### config.mk
export PLATFORM = asap7
export DESIGN_NAME = fetch_unit
export DESIGN_NICKNAME = d
export VERILOG_FILES = /design/src/rtl/fetch_unit.sv
export SDC_FILE = /design/constraint.sdc
export NUM_CORES = 1
export LEC_CHECK = 0
export BUFFER_PORTS_ARGS = -buffer_cell BUFx2_ASAP7_75t_R
export CORE_MARGIN = 1.5
export CORE_UTILIZATION = 58
export CORNER = TC
export DETAILED_ROUTE_END_ITERATION = 10
export PLACE_DENSITY = 0.93
export SYNTH_ARGS = -nofsm -noshare
export SYNTH_HDL_FRONTEND = slang
export SYNTH_SLANG_ARGS = --single-unit
### constraint.sdc
# times in ps, capacitances in fF
create_clock -name i_clk -period 460 [get_ports i_clk]
set_input_delay 92 -clock i_clk [delete_from_list [all_inputs] [get_ports i_clk]]
set_output_delay 92 -clock i_clk [all_outputs]
set_load 1 [all_outputs]
### src/rtl/fetch_unit.sv
// fetch_unit: instruction fetch stage with req/ack memory bus, one-entry skid buffer and branch redirect
//   i_clk, i_rst          clock, asynchronous active-high reset
//   i_stall               back-end cannot accept o_inst this cycle
//   i_branch_en/addr      redirect pulse and target
//   o_imem_req/addr       registered fetch request, held until acked
//   i_imem_ack/data       same-cycle memory response
//   o_inst/valid/pc       instruction to decoder, its valid flag and fetch address
module fetch_unit #(
  parameter logic [15:0] RESET_PC = 16'h0000,
  parameter logic [15:0] PC_INC = 16'd1
) (
  input  logic        i_clk,
  input  logic        i_rst,
  input  logic        i_stall,
  input  logic        i_branch_en,
  input  logic [15:0] i_branch_addr,
  output logic        o_imem_req,
  output logic [15:0] o_imem_addr,
  input  logic        i_imem_ack,
  input  logic [15:0] i_imem_data,
  output logic [15:0] o_inst,
  output logic        o_inst_valid,
  output logic [15:0] o_pc
);
  localparam logic [1:0] S_RST = 2'd0;
  localparam logic [1:0] S_FETCH = 2'd1;
  localparam logic [1:0] S_FULL = 2'd2;
  localparam logic [1:0] S_DRAIN = 2'd3;
  logic [1:0] state_q, state_d;
  logic req_q, req_d, valid_q, valid_d;
  logic [15:0] addr_q, addr_d, inst_q, inst_d, pc_q, pc_d;
  logic [15:0] skid_inst_q, skid_inst_d, skid_pc_q, skid_pc_d, tgt_q, tgt_d;
  logic ack, take;
  assign ack = req_q & i_imem_ack;
  // output register can load new data: empty, or being consumed this cycle
  assign take = ~valid_q | ~i_stall;
  always_comb begin
    state_d = state_q;
    req_d = req_q;
    addr_d = addr_q;
    inst_d = inst_q;
    pc_d = pc_q;
    valid_d = valid_q;
    skid_inst_d = skid_inst_q;
    skid_pc_d = skid_pc_q;
    tgt_d = tgt_q;
    if (state_q == S_RST) begin
      state_d = S_FETCH;
      req_d = 1'b1;
    end else if (i_branch_en) begin
      valid_d = 1'b0;
      // an unacked request must complete before the bus can be redirected
      if (req_q && !i_imem_ack) begin
        tgt_d = i_branch_addr;
        state_d = S_DRAIN;
      end else begin
        addr_d = i_branch_addr;
        req_d = 1'b1;
        state_d = S_FETCH;
      end
    end else begin
      case (state_q)
        S_FETCH: begin
          if (ack && take) begin
            inst_d = i_imem_data;
            pc_d = addr_q;
            valid_d = 1'b1;
            addr_d = addr_q + PC_INC;
          end else if (ack) begin
            skid_inst_d = i_imem_data;
            skid_pc_d = addr_q;
            addr_d = addr_q + PC_INC;
            req_d = 1'b0;
            state_d = S_FULL;
          end else if (take) begin
            valid_d = 1'b0;
          end
        end
        S_FULL: begin
          if (!i_stall) begin
            inst_d = skid_inst_q;
            pc_d = skid_pc_q;
            req_d = 1'b1;
            state_d = S_FETCH;
          end
        end
        S_DRAIN: begin
          valid_d = 1'b0;
          if (ack) begin
            addr_d = tgt_q;
            state_d = S_FETCH;
          end
        end
        default: state_d = S_RST;
      endcase
    end
  end
  always_ff @(posedge i_clk or posedge i_rst) begin
    if (i_rst) begin
      state_q <= S_RST;
      req_q <= 1'b0;
      addr_q <= RESET_PC;
      inst_q <= 16'h0000;
      pc_q <= 16'h0000;
      valid_q <= 1'b0;
      skid_inst_q <= 16'h0000;
      skid_pc_q <= 16'h0000;
      tgt_q <= 16'h0000;
    end else begin
      state_q <= state_d;
      req_q <= req_d;
      addr_q <= addr_d;
      inst_q <= inst_d;
      pc_q <= pc_d;
      valid_q <= valid_d;
      skid_inst_q <= skid_inst_d;
      skid_pc_q <= skid_pc_d;
      tgt_q <= tgt_d;
    end
  end
  assign o_imem_req = req_q;
  assign o_imem_addr = addr_q;
  assign o_inst = inst_q;
  assign o_inst_valid = valid_q;
  assign o_pc = pc_q;
endmodule

==> reports/qor.csv, run 1 <==
stage,metric,value,unit
placed_design,port buffer count,86,
timing,max-slew violations,0,
yosys,post-synthesis sequential area ratio,47.65,%
routing,ANT nets after route,0,
yosys,Syn Area/Cell,0.1374,um2
yosys,Compound-Gate Fraction of Synth Area,23.99,%
routing,Routed WL,1.605,mm
die,DIE WIDTH,14.71,um
global_routing,gr ovfl total,0,
global_routing,GR Util All Layers,9.201,%
placed_design,hpwl dp,1.188,mm
routing,M3 WL,844,um
setup_path,WP buf/inv,2,
timing,Worst-Margin Slew,239.7,ps
final_layout,Area Growth Syn to Fin,15.59,%
pwr,Psw,0.0002677,W
min_path,Worst Hold Class,in -> reg,
pwr,Comb power frac,30.6,%
routing,DR WL M4,211,um
timing,# setup viols final,0,
clock_network,CTS Hold Buffers Added,0,
routing,Remaining DRCs,0,
timing,Max Clock Freq,2.532,GHz
pwr,Clock power frac,19.3,%
final_layout,ANT cells,0,
clock_network,htree depth,3,
yosys,Ys Warns,1,
routing,drt first-iter violations,195,
timing,RSZ-0062 raised after global routing,no,
global_routing,largest net degree at the start of global routing,66,
die,Core Footprint,132.3,um2
setup_path,"Max FO, Critical Path",33,
setup_path,Worst setup SP type,register,
setup_path,crit-path cells,"INVx2, BUFx3, NAND2x1, AO21x1, OR3x1, OAI21x1",
yosys,post-synthesis cell type count,32,
setup_path,CP Capture Type,register,
routing,1st-pass router iterations,4,
setup_path,crit-path max cell delay,91,ps
setup_path,worst path required time,509,ps
global_routing,vias in the first global route,5361,
setup_path,Worst Setup SP,state_q[1],
pwr,Seq pwr share,50.1,%
yosys,XOR/XNOR Fraction of Synth Area,0.2016,%
routing,DRT M2 WL,499,um
pwr,VDD IR max,3.442,mV
yosys,simple-gate share of the synthesized area,18.95,%
setup_path,crit path DAT,444,ps
yosys,Syn Std Cell Area,79.56,um2
timing,relative slew slack,25.09,%
clock_network,Clock Latency Late Sink,67,ps
die,Initial Utilization,60.15,%
pwr,final total power,0.0007846,W
yosys,Post-Synthesis Cells,579,
timing,final hold vios,0,
routing,mean routed wirelength per cell,1.934,um
yosys,"FF+latch count, synth",100,
yosys,ys async rst share,100.0,%
timing,Period minus WS final,394.9,ps
yosys,largest family of logic cells by synthesized area,compound AO/OA/AOI/OAI gates,
die,Site Rows,42,
final_layout,fillers,646,
final_layout,most frequent cells in the layout,"DFFASRHQNx1 (100), TIEHIx1 (100), BUFx2 (86)",
clock_network,Num Clock Sinks,100,
setup_path,CP max stage cell,DFFASRHQNx1,
clock_network,Clock transition at path regs,33,ps
die,Die Height,14.71,um
timing,Clock Skew,4.722,ps
pwr,P_leak,59.18,nW
routing,vias,5760,
routing,Avg Vias per Cell,6.940,
global_routing,first-pass GRT wire length,2.592,mm
final_layout,Final Net Count,778,
setup_path,RR Startpoint,state_q[1],
timing,Final TNS setup,0,ps
clock_network,CTS tree,done,
run_status,status,completed,
pwr,P per Cell Area,8531,nW/um2
clock_network,Setup Buffers After CTS,0,
clock_network,Clock Root Buffer,BUFx4,
clock_network,Max clock buf depth,2,
flow_run,count of max-cap constraint violations,0,
yosys,post-synthesis adder-cell area fraction,0,%
final_layout,fraction of layout cells with a size suffix above 1,25.74,%
setup_path,CP top delay family,simple AND/OR/NAND/NOR gates,
die,die area,216.4,um2
die,# IOs,87,
yosys,Post-synth top flop,DFFASRHQNx1,
clock_network,TritonCTS buffer count,9,
timing,fin crit share,85.85,%
min_path,hold_sp,i_imem_data[0],
placed_design,GP Congestion,0.5652,
clock_network,CTS-repair resized insts,0,
pwr,sw frac,34.12,%
setup_path,WS Path Type,reg -> reg,
pwr,internal power,0.0005168,W
-- layer usage --
metal / global-route usage [%] / share of wire, % / up-vias
M7: 0 / 0 / -
M2: 19.99 / 31 / 3081
M4: 2.546 / 13 / 57
M6: 0 / 0 / 0
M5: 2.640 / 3.2 / 0
M1: - / - / 2163
M3: 19.65 / 53 / 459
-- worst paths after layout --
kind	slack, ps	cells after the start	to
worst max-delay path	65	6	o_inst[15]
worst min-delay path	41	2	skid_inst_q[0]
worst max register to register	65	6	o_inst[15]
worst min register to register	54	1	o_inst[8]
max in group asynchronous	290	3	skid_pc_q[5]
min in group asynchronous	49	2	skid_inst_q[4]
-- cell type report --
class,instances,area [um2],area share [%]
clock buffer,11,1.327,1.443
tap,84,2.449,2.663
inverter,84,3.718,4.042
timing repair buffer,95,7.173,7.800
tie,100,4.374,4.756
clock inverter,5,0.6998,0.7609
multi-input combinational,351,34.32,37.32
sequential,100,37.91,41.22
-- worst reg2reg max path, stage by stage (launching register included) --
cell and delay, ps:
DFFASRHQNx1 91, INVx2 56, BUFx3 52, NAND2x1 84, AO21x1 52, OR3x1 33, OAI21x1 10
-- power by group through the flow --
| stage | Combinational (W) | Clock, W | Sequential [W] |
|---|---|---|---|
| floorplan | 0.000187 | 0 | 0.000388 |
| global placement | 0.000236 | 0 | 0.000399 |
| detailed placement | 0.000240 | 0 | 0.000400 |
| CTS | 0.000241 | 0.000153 | 0.000393 |
| global route | 0.000254 | 0.000160 | 0.000397 |
| finish | 0.000240 | 0.000151 | 0.000393 |
-- logic make-up after synthesis --
logic type / Yosys count
compound gates: 180
xor+xnor: 1
buf+inv: 127
flops: 100
other cells: 1
simple gates: 170
-- synth_stat cells (all sizes together) (2+ instances only) --
cell type / number / area [um2]
AND2: 8 / 0.6998
AND3: 36 / 3.149
AO21: 55 / 4.811
AO22: 6 / 0.7873
AO222: 2 / 0.3499
AO32: 3 / 0.3499
AOI21: 3 / 0.3499
BUF: 43 / 3.601
DFFASRHQN: 100 / 37.91
INV: 84 / 3.689
NAND2: 56 / 4.899
NOR2: 6 / 0.5249
OA21: 58 / 5.919
OA211: 6 / 0.6998
OAI21: 40 / 4.666
OR3: 51 / 4.461
OR4: 9 / 0.9185
OR5: 2 / 0.2333
-- through the flow --
step	utilization, %	cell area [um2]	setup slack [ps]	hold WS [ps]	std cells
after CTS	69.53	91.97	75.22	42.04	830
after detailed placement	68.00	89.94	75.47	56.62	814
after global routing	69.53	91.97	56.91	37.93	830
final	69.53	91.97	65.08	41.25	830
after global placement	68.00	89.94	85.03	56.35	814
after floorplan	-	83.89	102.7	54.76	678
-- registers in the layout, summed over array words and instances (netlist names) --
name,flops
o_imem_addr,16
o_inst,16
skid_inst_q,16
skid_pc_q,16
o_pc,16
state_q,2
tgt_q,16
o_imem_req,1
o_inst_valid,1
(Power assumes the default switching activity.)
==> inputs of run 2 (changes only) <==
--- a/config.mk
+++ b/config.mk
@@ -11,6 +11,7 @@
 export CORNER = TC
 export DETAILED_ROUTE_END_ITERATION = 10
 export PLACE_DENSITY = 0.93
+export SLEW_MARGIN = 20
 export SYNTH_ARGS = -nofsm -noshare
 export SYNTH_HDL_FRONTEND = slang
 export SYNTH_SLANG_ARGS = --single-unit
==> constraint.sdc (replaced) <==
# times in ps, capacitances in fF
create_clock -name i_clk -period 440 [get_ports i_clk]
set_input_delay 88 -clock i_clk [delete_from_list [all_inputs] [get_ports i_clk]]
set_output_delay 88 -clock i_clk [all_outputs]
set_load 1 [all_outputs]
==> reports/qor.csv, run 2 (synthesis gave the netlist of run 1 again) <==
stage,metric,value,unit
timing,Max Clock Freq,2.732,GHz
setup_path,Reg2Reg Setup Slack,74,ps
final_layout,most frequent cells in the layout,"DFFASRHQNx1 (100), TIEHIx1 (100), BUFx2 (86)",
die,die area,216.4,um2
global_routing,first-pass GRT wire length,2.676,mm
pwr,Seq pwr share,50.4,%
routing,vias,5826,
routing,Remaining DRCs,0,
global_routing,vias in the first global route,5325,
pwr,Clock power frac,18.5,%
routing,drt first-iter violations,228,
routing,Routed WL,1.659,mm
clock_network,htree depth,3,
timing,final hold vios,0,
setup_path,CP max stage cell,DFFASRHQNx1,
clock_network,Max clock buf depth,2,
clock_network,Clock Root Buffer,BUFx4,
final_layout,fraction of layout cells with a size suffix above 1,25.84,%
pwr,sw frac,34.60,%
placed_design,hpwl dp,1.216,mm
placed_design,port buffer count,86,
final_layout,fin cells,831,
clock_network,CTS-repair resized insts,0,
setup_path,RR Endpoint,skid_pc_q[13],
timing,RSZ-0062 raised after global routing,no,
clock_network,Num Clock Sinks,100,
setup_path,Worst setup SP type,register,
die,# IOs,87,
setup_path,WP depth,6,
flow_run,count of max-cap constraint violations,0,
timing,Period minus WS final,366.0,ps
routing,ANT nets after route,0,
clock_network,TritonCTS buffer count,9,
global_routing,GR Util All Layers,9.526,%
setup_path,WP buf/inv,2,
run_status,status,completed,
routing,1st-pass router iterations,4,
final_layout,fillers,639,
global_routing,largest net degree at the start of global routing,66,
timing,relative slew slack,25.23,%
placed_design,GP Congestion,0.5754,
min_path,Worst Hold Class,in -> async,
pwr,P_leak,59.04,nW
die,Core Footprint,132.3,um2
pwr,VDD IR max,3.200,mV
final_layout,ANT cells,0,
pwr,internal power,0.0005316,W
clock_network,CTS Hold Buffers Added,0,
setup_path,crit-path max cell delay,93,ps
setup_path,CP Capture Type,register,
setup_path,RR Startpoint,state_q[1],
routing,mean routed wirelength per cell,1.996,um
clock_network,CTS tree,done,
timing,Final TNS setup,0,ps
setup_path,crit path DAT,417,ps
setup_path,crit-path cells,"INVx2, OR3x1, OR5x1, BUFx6f, NAND2x1, OA21x2",
setup_path,CP top delay family,simple AND/OR/NAND/NOR gates,
final_layout,Final Net Count,779,
timing,fin crit share,83.18,%
timing,# setup viols final,0,
pwr,Comb power frac,31.1,%
die,Site Rows,42,
setup_path,Worst Setup SP,state_q[1],
die,Die Height,14.71,um
timing,max-slew violations,0,
clock_network,Clock Latency Late Sink,69,ps
setup_path,"Max FO, Critical Path",65,
die,DIE WIDTH,14.71,um
placed_design,Inst Count DP,815,
setup_path,Critical Path Sink,skid_pc_q[13],
global_routing,gr ovfl total,0,
clock_network,Clock transition at path regs,30,ps
final_layout,Area Growth Syn to Fin,15.52,%
setup_path,WS Path Type,reg -> reg,
pwr,Psw,0.0002813,W
setup_path,R2R depth,6,
die,Initial Utilization,60.15,%
timing,Worst-Margin Slew,239.3,ps
clock_network,Setup Buffers After CTS,0,
routing,Avg Vias per Cell,7.011,
setup_path,worst path required time,491,ps
timing,Clock Skew,5.272,ps
pwr,P per Cell Area,8845,nW/um2
==> run 2: cell count changes in the layout (fill, tap and decap cells not counted), sizes merged <==
| cell | change |
|---|---|
| INV | +1 |
==> run 2: worst reg2reg max path, stage by stage (launching register included) <==
cell and delay (ps):
DFFASRHQNx1 93, INVx2 32, OR3x1 41, OR5x1 54, BUFx6f 39, NAND2x1 65, OA21x2 26
==> run 2: power by group through the flow <==
stage / clock, W / sequential [W] / combinational, W
2_1_floorplan: 0 / 0.000406 / 0.000196
3_3_place_gp: 0 / 0.000414 / 0.000248
3_5_place_dp: 0 / 0.000417 / 0.000252
4_1_cts: 0.000152 / 0.000409 / 0.000254
5_1_grt: 0.000160 / 0.000414 / 0.000267
6_report: 0.000151 / 0.000409 / 0.000253
==> run 2: metrics by stage <==
| stage | cell area [um2] | util [%] | power [W] | hold WS [ps] | setup slack [ps] |
|---|---|---|---|---|---|
| 3_3_place_gp | 90.03 | 68.07 | 0.0006616 | 56.33 | 87.45 |
| 4_1_cts | 91.91 | 69.49 | 0.0008143 | 38.04 | 97.61 |
| 5_1_grt | 91.91 | 69.49 | 0.0008406 | 34.38 | 73.99 |
| 2_1_floorplan | 83.89 | - | 0.0006016 | 54.76 | 86.66 |
| 6_report | 91.91 | 69.49 | 0.0008130 | 38.41 | 74.00 |
| 3_5_place_dp | 90.03 | 68.07 | 0.0006692 | 56.57 | 81.85 |
==> run 2: routing by layer <==
layer | routed length [um] | track usage [%] | vias to the layer above
M1 | - | - | 2165
M4 | 211 | 3.099 | 63
M3 | 851 | 19.68 | 509
M5 | 60 | 2.678 | 0
M6 | 0 | 0 | 0
M2 | 536 | 21.12 | 3089
M7 | 0 | 0 | -
==> run 2: final cells by class <==
class | count | area [um2] | area share (%)
Multi-Input combinational cell | 351 | 34.32 | 37.34
Clock inverter | 6 | 0.7582 | 0.8249
Inverter | 84 | 3.718 | 4.045
Tap cell | 84 | 2.449 | 2.665
Timing Repair Buffer | 96 | 7.261 | 7.900
Tie cell | 100 | 4.374 | 4.759
Sequential cell | 100 | 37.91 | 41.24
Clock buffer | 10 | 1.123 | 1.221
==> run 2: worst min path at each step <==
stage                  to  depth (start not counted)         startpoint  slack [ps]
2_1_floorplan  o_inst[13]                          1         o_inst[13]          55
3_3_place_gp    o_inst[6]                          1          o_inst[6]          56
3_5_place_dp     o_pc[12]                          1           o_pc[12]          57
4_1_cts         tgt_q[14]                          2  i_branch_addr[14]          38
5_1_grt         tgt_q[13]                          2  i_branch_addr[13]          34
6_report        o_inst[7]                          2              i_rst          38
==> inputs of run 3 (changes only) <==
==> constraint.sdc (replaced) <==
# times in ps, capacitances in fF
create_clock -name i_clk -period 380 [get_ports i_clk]
set_input_delay 76 -clock i_clk [delete_from_list [all_inputs] [get_ports i_clk]]
set_output_delay 76 -clock i_clk [all_outputs]
set_load 1 [all_outputs]
==> reports/qor.csv, run 3 (synthesis gave the netlist of run 1 again) <==
stage,metric,value,unit
run_status,status,completed,
setup_path,WP depth,6,
placed_design,GP Congestion,0.5537,
final_layout,fraction of layout cells with a size suffix above 1,26.43,%
global_routing,largest net degree at the start of global routing,86,
setup_path,CP Capture Type,register,
setup_path,crit-path max cell delay,91,ps
setup_path,WS Path Type,reg -> reg,
pwr,VDD IR max,4.160,mV
setup_path,R2R depth,6,
die,die area,216.4,um2
final_layout,register area,37.91,um2
routing,vias,5947,
placed_design,port buffer count,86,
timing,relative slew slack,52.19,%
clock_network,TritonCTS buffer count,9,
setup_path,CP max stage cell,DFFASRHQNx1,
timing,fin crit share,88.89,%
flow_run,count of max-cap constraint violations,0,
final_layout,ANT cells,0,
setup_path,CP top delay family,flip-flops,
timing,max-slew violations,0,
clock_network,Num Clock Sinks,100,
die,# IOs,87,
pwr,final total power,0.0009487,W
die,DIE WIDTH,14.71,um
pwr,P per Cell Area,10210,nW/um2
clock_network,Clock transition at path regs,33,ps
final_layout,area of the multi-input gates,34.32,um2
setup_path,Worst setup SP type,register,
die,Initial Utilization,60.15,%
timing,Clock Skew,5.546,ps
die,Die Height,14.71,um
placed_design,hpwl dp,1.253,mm
die,Core Footprint,132.3,um2
setup_path,WP buf/inv,2,
final_layout,Final Net Count,785,
routing,1st-pass router iterations,4,
global_routing,vias in the first global route,5425,
timing,RSZ-0062 raised after global routing,no,
clock_network,Clock Root Buffer,BUFx4,
clock_network,CTS-repair resized insts,0,
timing,# setup viols final,0,
global_routing,first-pass GRT wire length,2.705,mm
final_layout,post-route cell area,92.89,um2
clock_network,Setup Buffers After CTS,0,
global_routing,gr ovfl total,0,
min_path,Worst Hold Class,in -> async,
timing,final hold vios,0,
die,Site Rows,42,
routing,ANT nets after route,0,
placed_design,placed cell area,90.73,um2
setup_path,crit-path cells,"INVx1, OR3x1, OA31x2, NOR2x1, BUFx3, OAI21x1",
clock_network,Max clock buf depth,2,
routing,Routed WL,1.675,mm
setup_path,"Max FO, Critical Path",21,
timing,Worst-Margin Slew,153.0,ps
setup_path,worst path required time,429,ps
setup_path,crit path DAT,386,ps
timing,Final TNS setup,0,ps
pwr,P_leak,60.49,nW
routing,Remaining DRCs,0,
clock_network,Clock Latency Late Sink,69,ps
timing,Max Clock Freq,2.960,GHz
timing,Period minus WS final,337.8,ps
timing,hold slack,9.377,ps
clock_network,CTS tree,done,
final_layout,Area Growth Syn to Fin,16.75,%
final_layout,fillers,628,
clock_network,htree depth,3,
routing,mean routed wirelength per cell,2.001,um
clock_network,CTS Hold Buffers Added,0,
final_layout,most frequent cells in the layout,"DFFASRHQNx1 (100), TIEHIx1 (100), BUFx2 (86)",
global_routing,GR Util All Layers,9.619,%
routing,drt first-iter violations,206,
routing,Avg Vias per Cell,7.105,
run 3: cell count changes in the layout (fill, tap and decap cells not counted):
cell / previous run / this run
BUFx3: 8 / 11
BUFx6f: 2 / 5
INVx3: 3 / 1
BUFx10: 1 / 0
CKINVDCx6p67: 0 / 1
INVx4: 2 / 1
INVx5: 0 / 1
INVx6: 1 / 2
INVx8: 0 / 1
run 3: stage by stage:
stage / worst slack [ps] / util [%] / instances
CTS: 48.43 / 70.23 / 837
global route: 32.18 / 70.23 / 837
detailed placement: 45.98 / 68.60 / 821
finish: 42.20 / 70.23 / 837
global placement: 54.50 / 68.60 / 821
floorplan: 38.66 / - / 678
run 3: worst reg2reg max path, stage by stage (launching register included):
cell	delay (ps)
DFFASRHQNx1	91
INVx1	39
OR3x1	24
OA31x2	60
NOR2x1	31
BUFx3	49
OAI21x1	24
run 3: cell type report:
cell class / count / area share (%)
well taps: 84 / 2.637
multi-input cells: 351 / 36.95
tie cells: 100 / 4.709
flip-flops and latches: 100 / 40.81
clock inverters: 7 / 1.334
inverters: 84 / 4.003
repair buffers: 102 / 8.570
clock buffers: 9 / 0.9889
run 3: path summary, 6_finish.rpt:
| path | startpoint | endpoint | slack, ps |
|---|---|---|---|
| worst min register to register | o_inst[5] | o_inst[5] | 55 |
| worst min-delay path | i_rst | o_inst[5] | 9 |
| min in group i_clk | i_imem_data[2] | skid_inst_q[2] | 26 |
| max in group asynchronous | i_rst | o_imem_addr[0] | 265 |
| worst max register to register | state_q[0] | o_pc[5] | 42 |
| worst max-delay path | state_q[0] | o_pc[5] | 42 |
run 3: per-layer routing:
metal | GRT usage (%) | vias to the layer above | wire length, um
M3 | 20.36 | 547 | 872
M5 | 3.080 | 0 | 62
M2 | 21.06 | 3156 | 515
M7 | 0 | - | 0
M6 | 0 | 0 | 0
M4 | 2.435 | 67 | 224
M1 | - | 2177 | -
run 3: where the power goes:
part / switching, W / internal [W]
Clock: 0.000122 / 0.0000569
Combinational: 0.000138 / 0.000157
Sequential: 0.0000771 / 0.000398
Total: 0.000337 / 0.000612
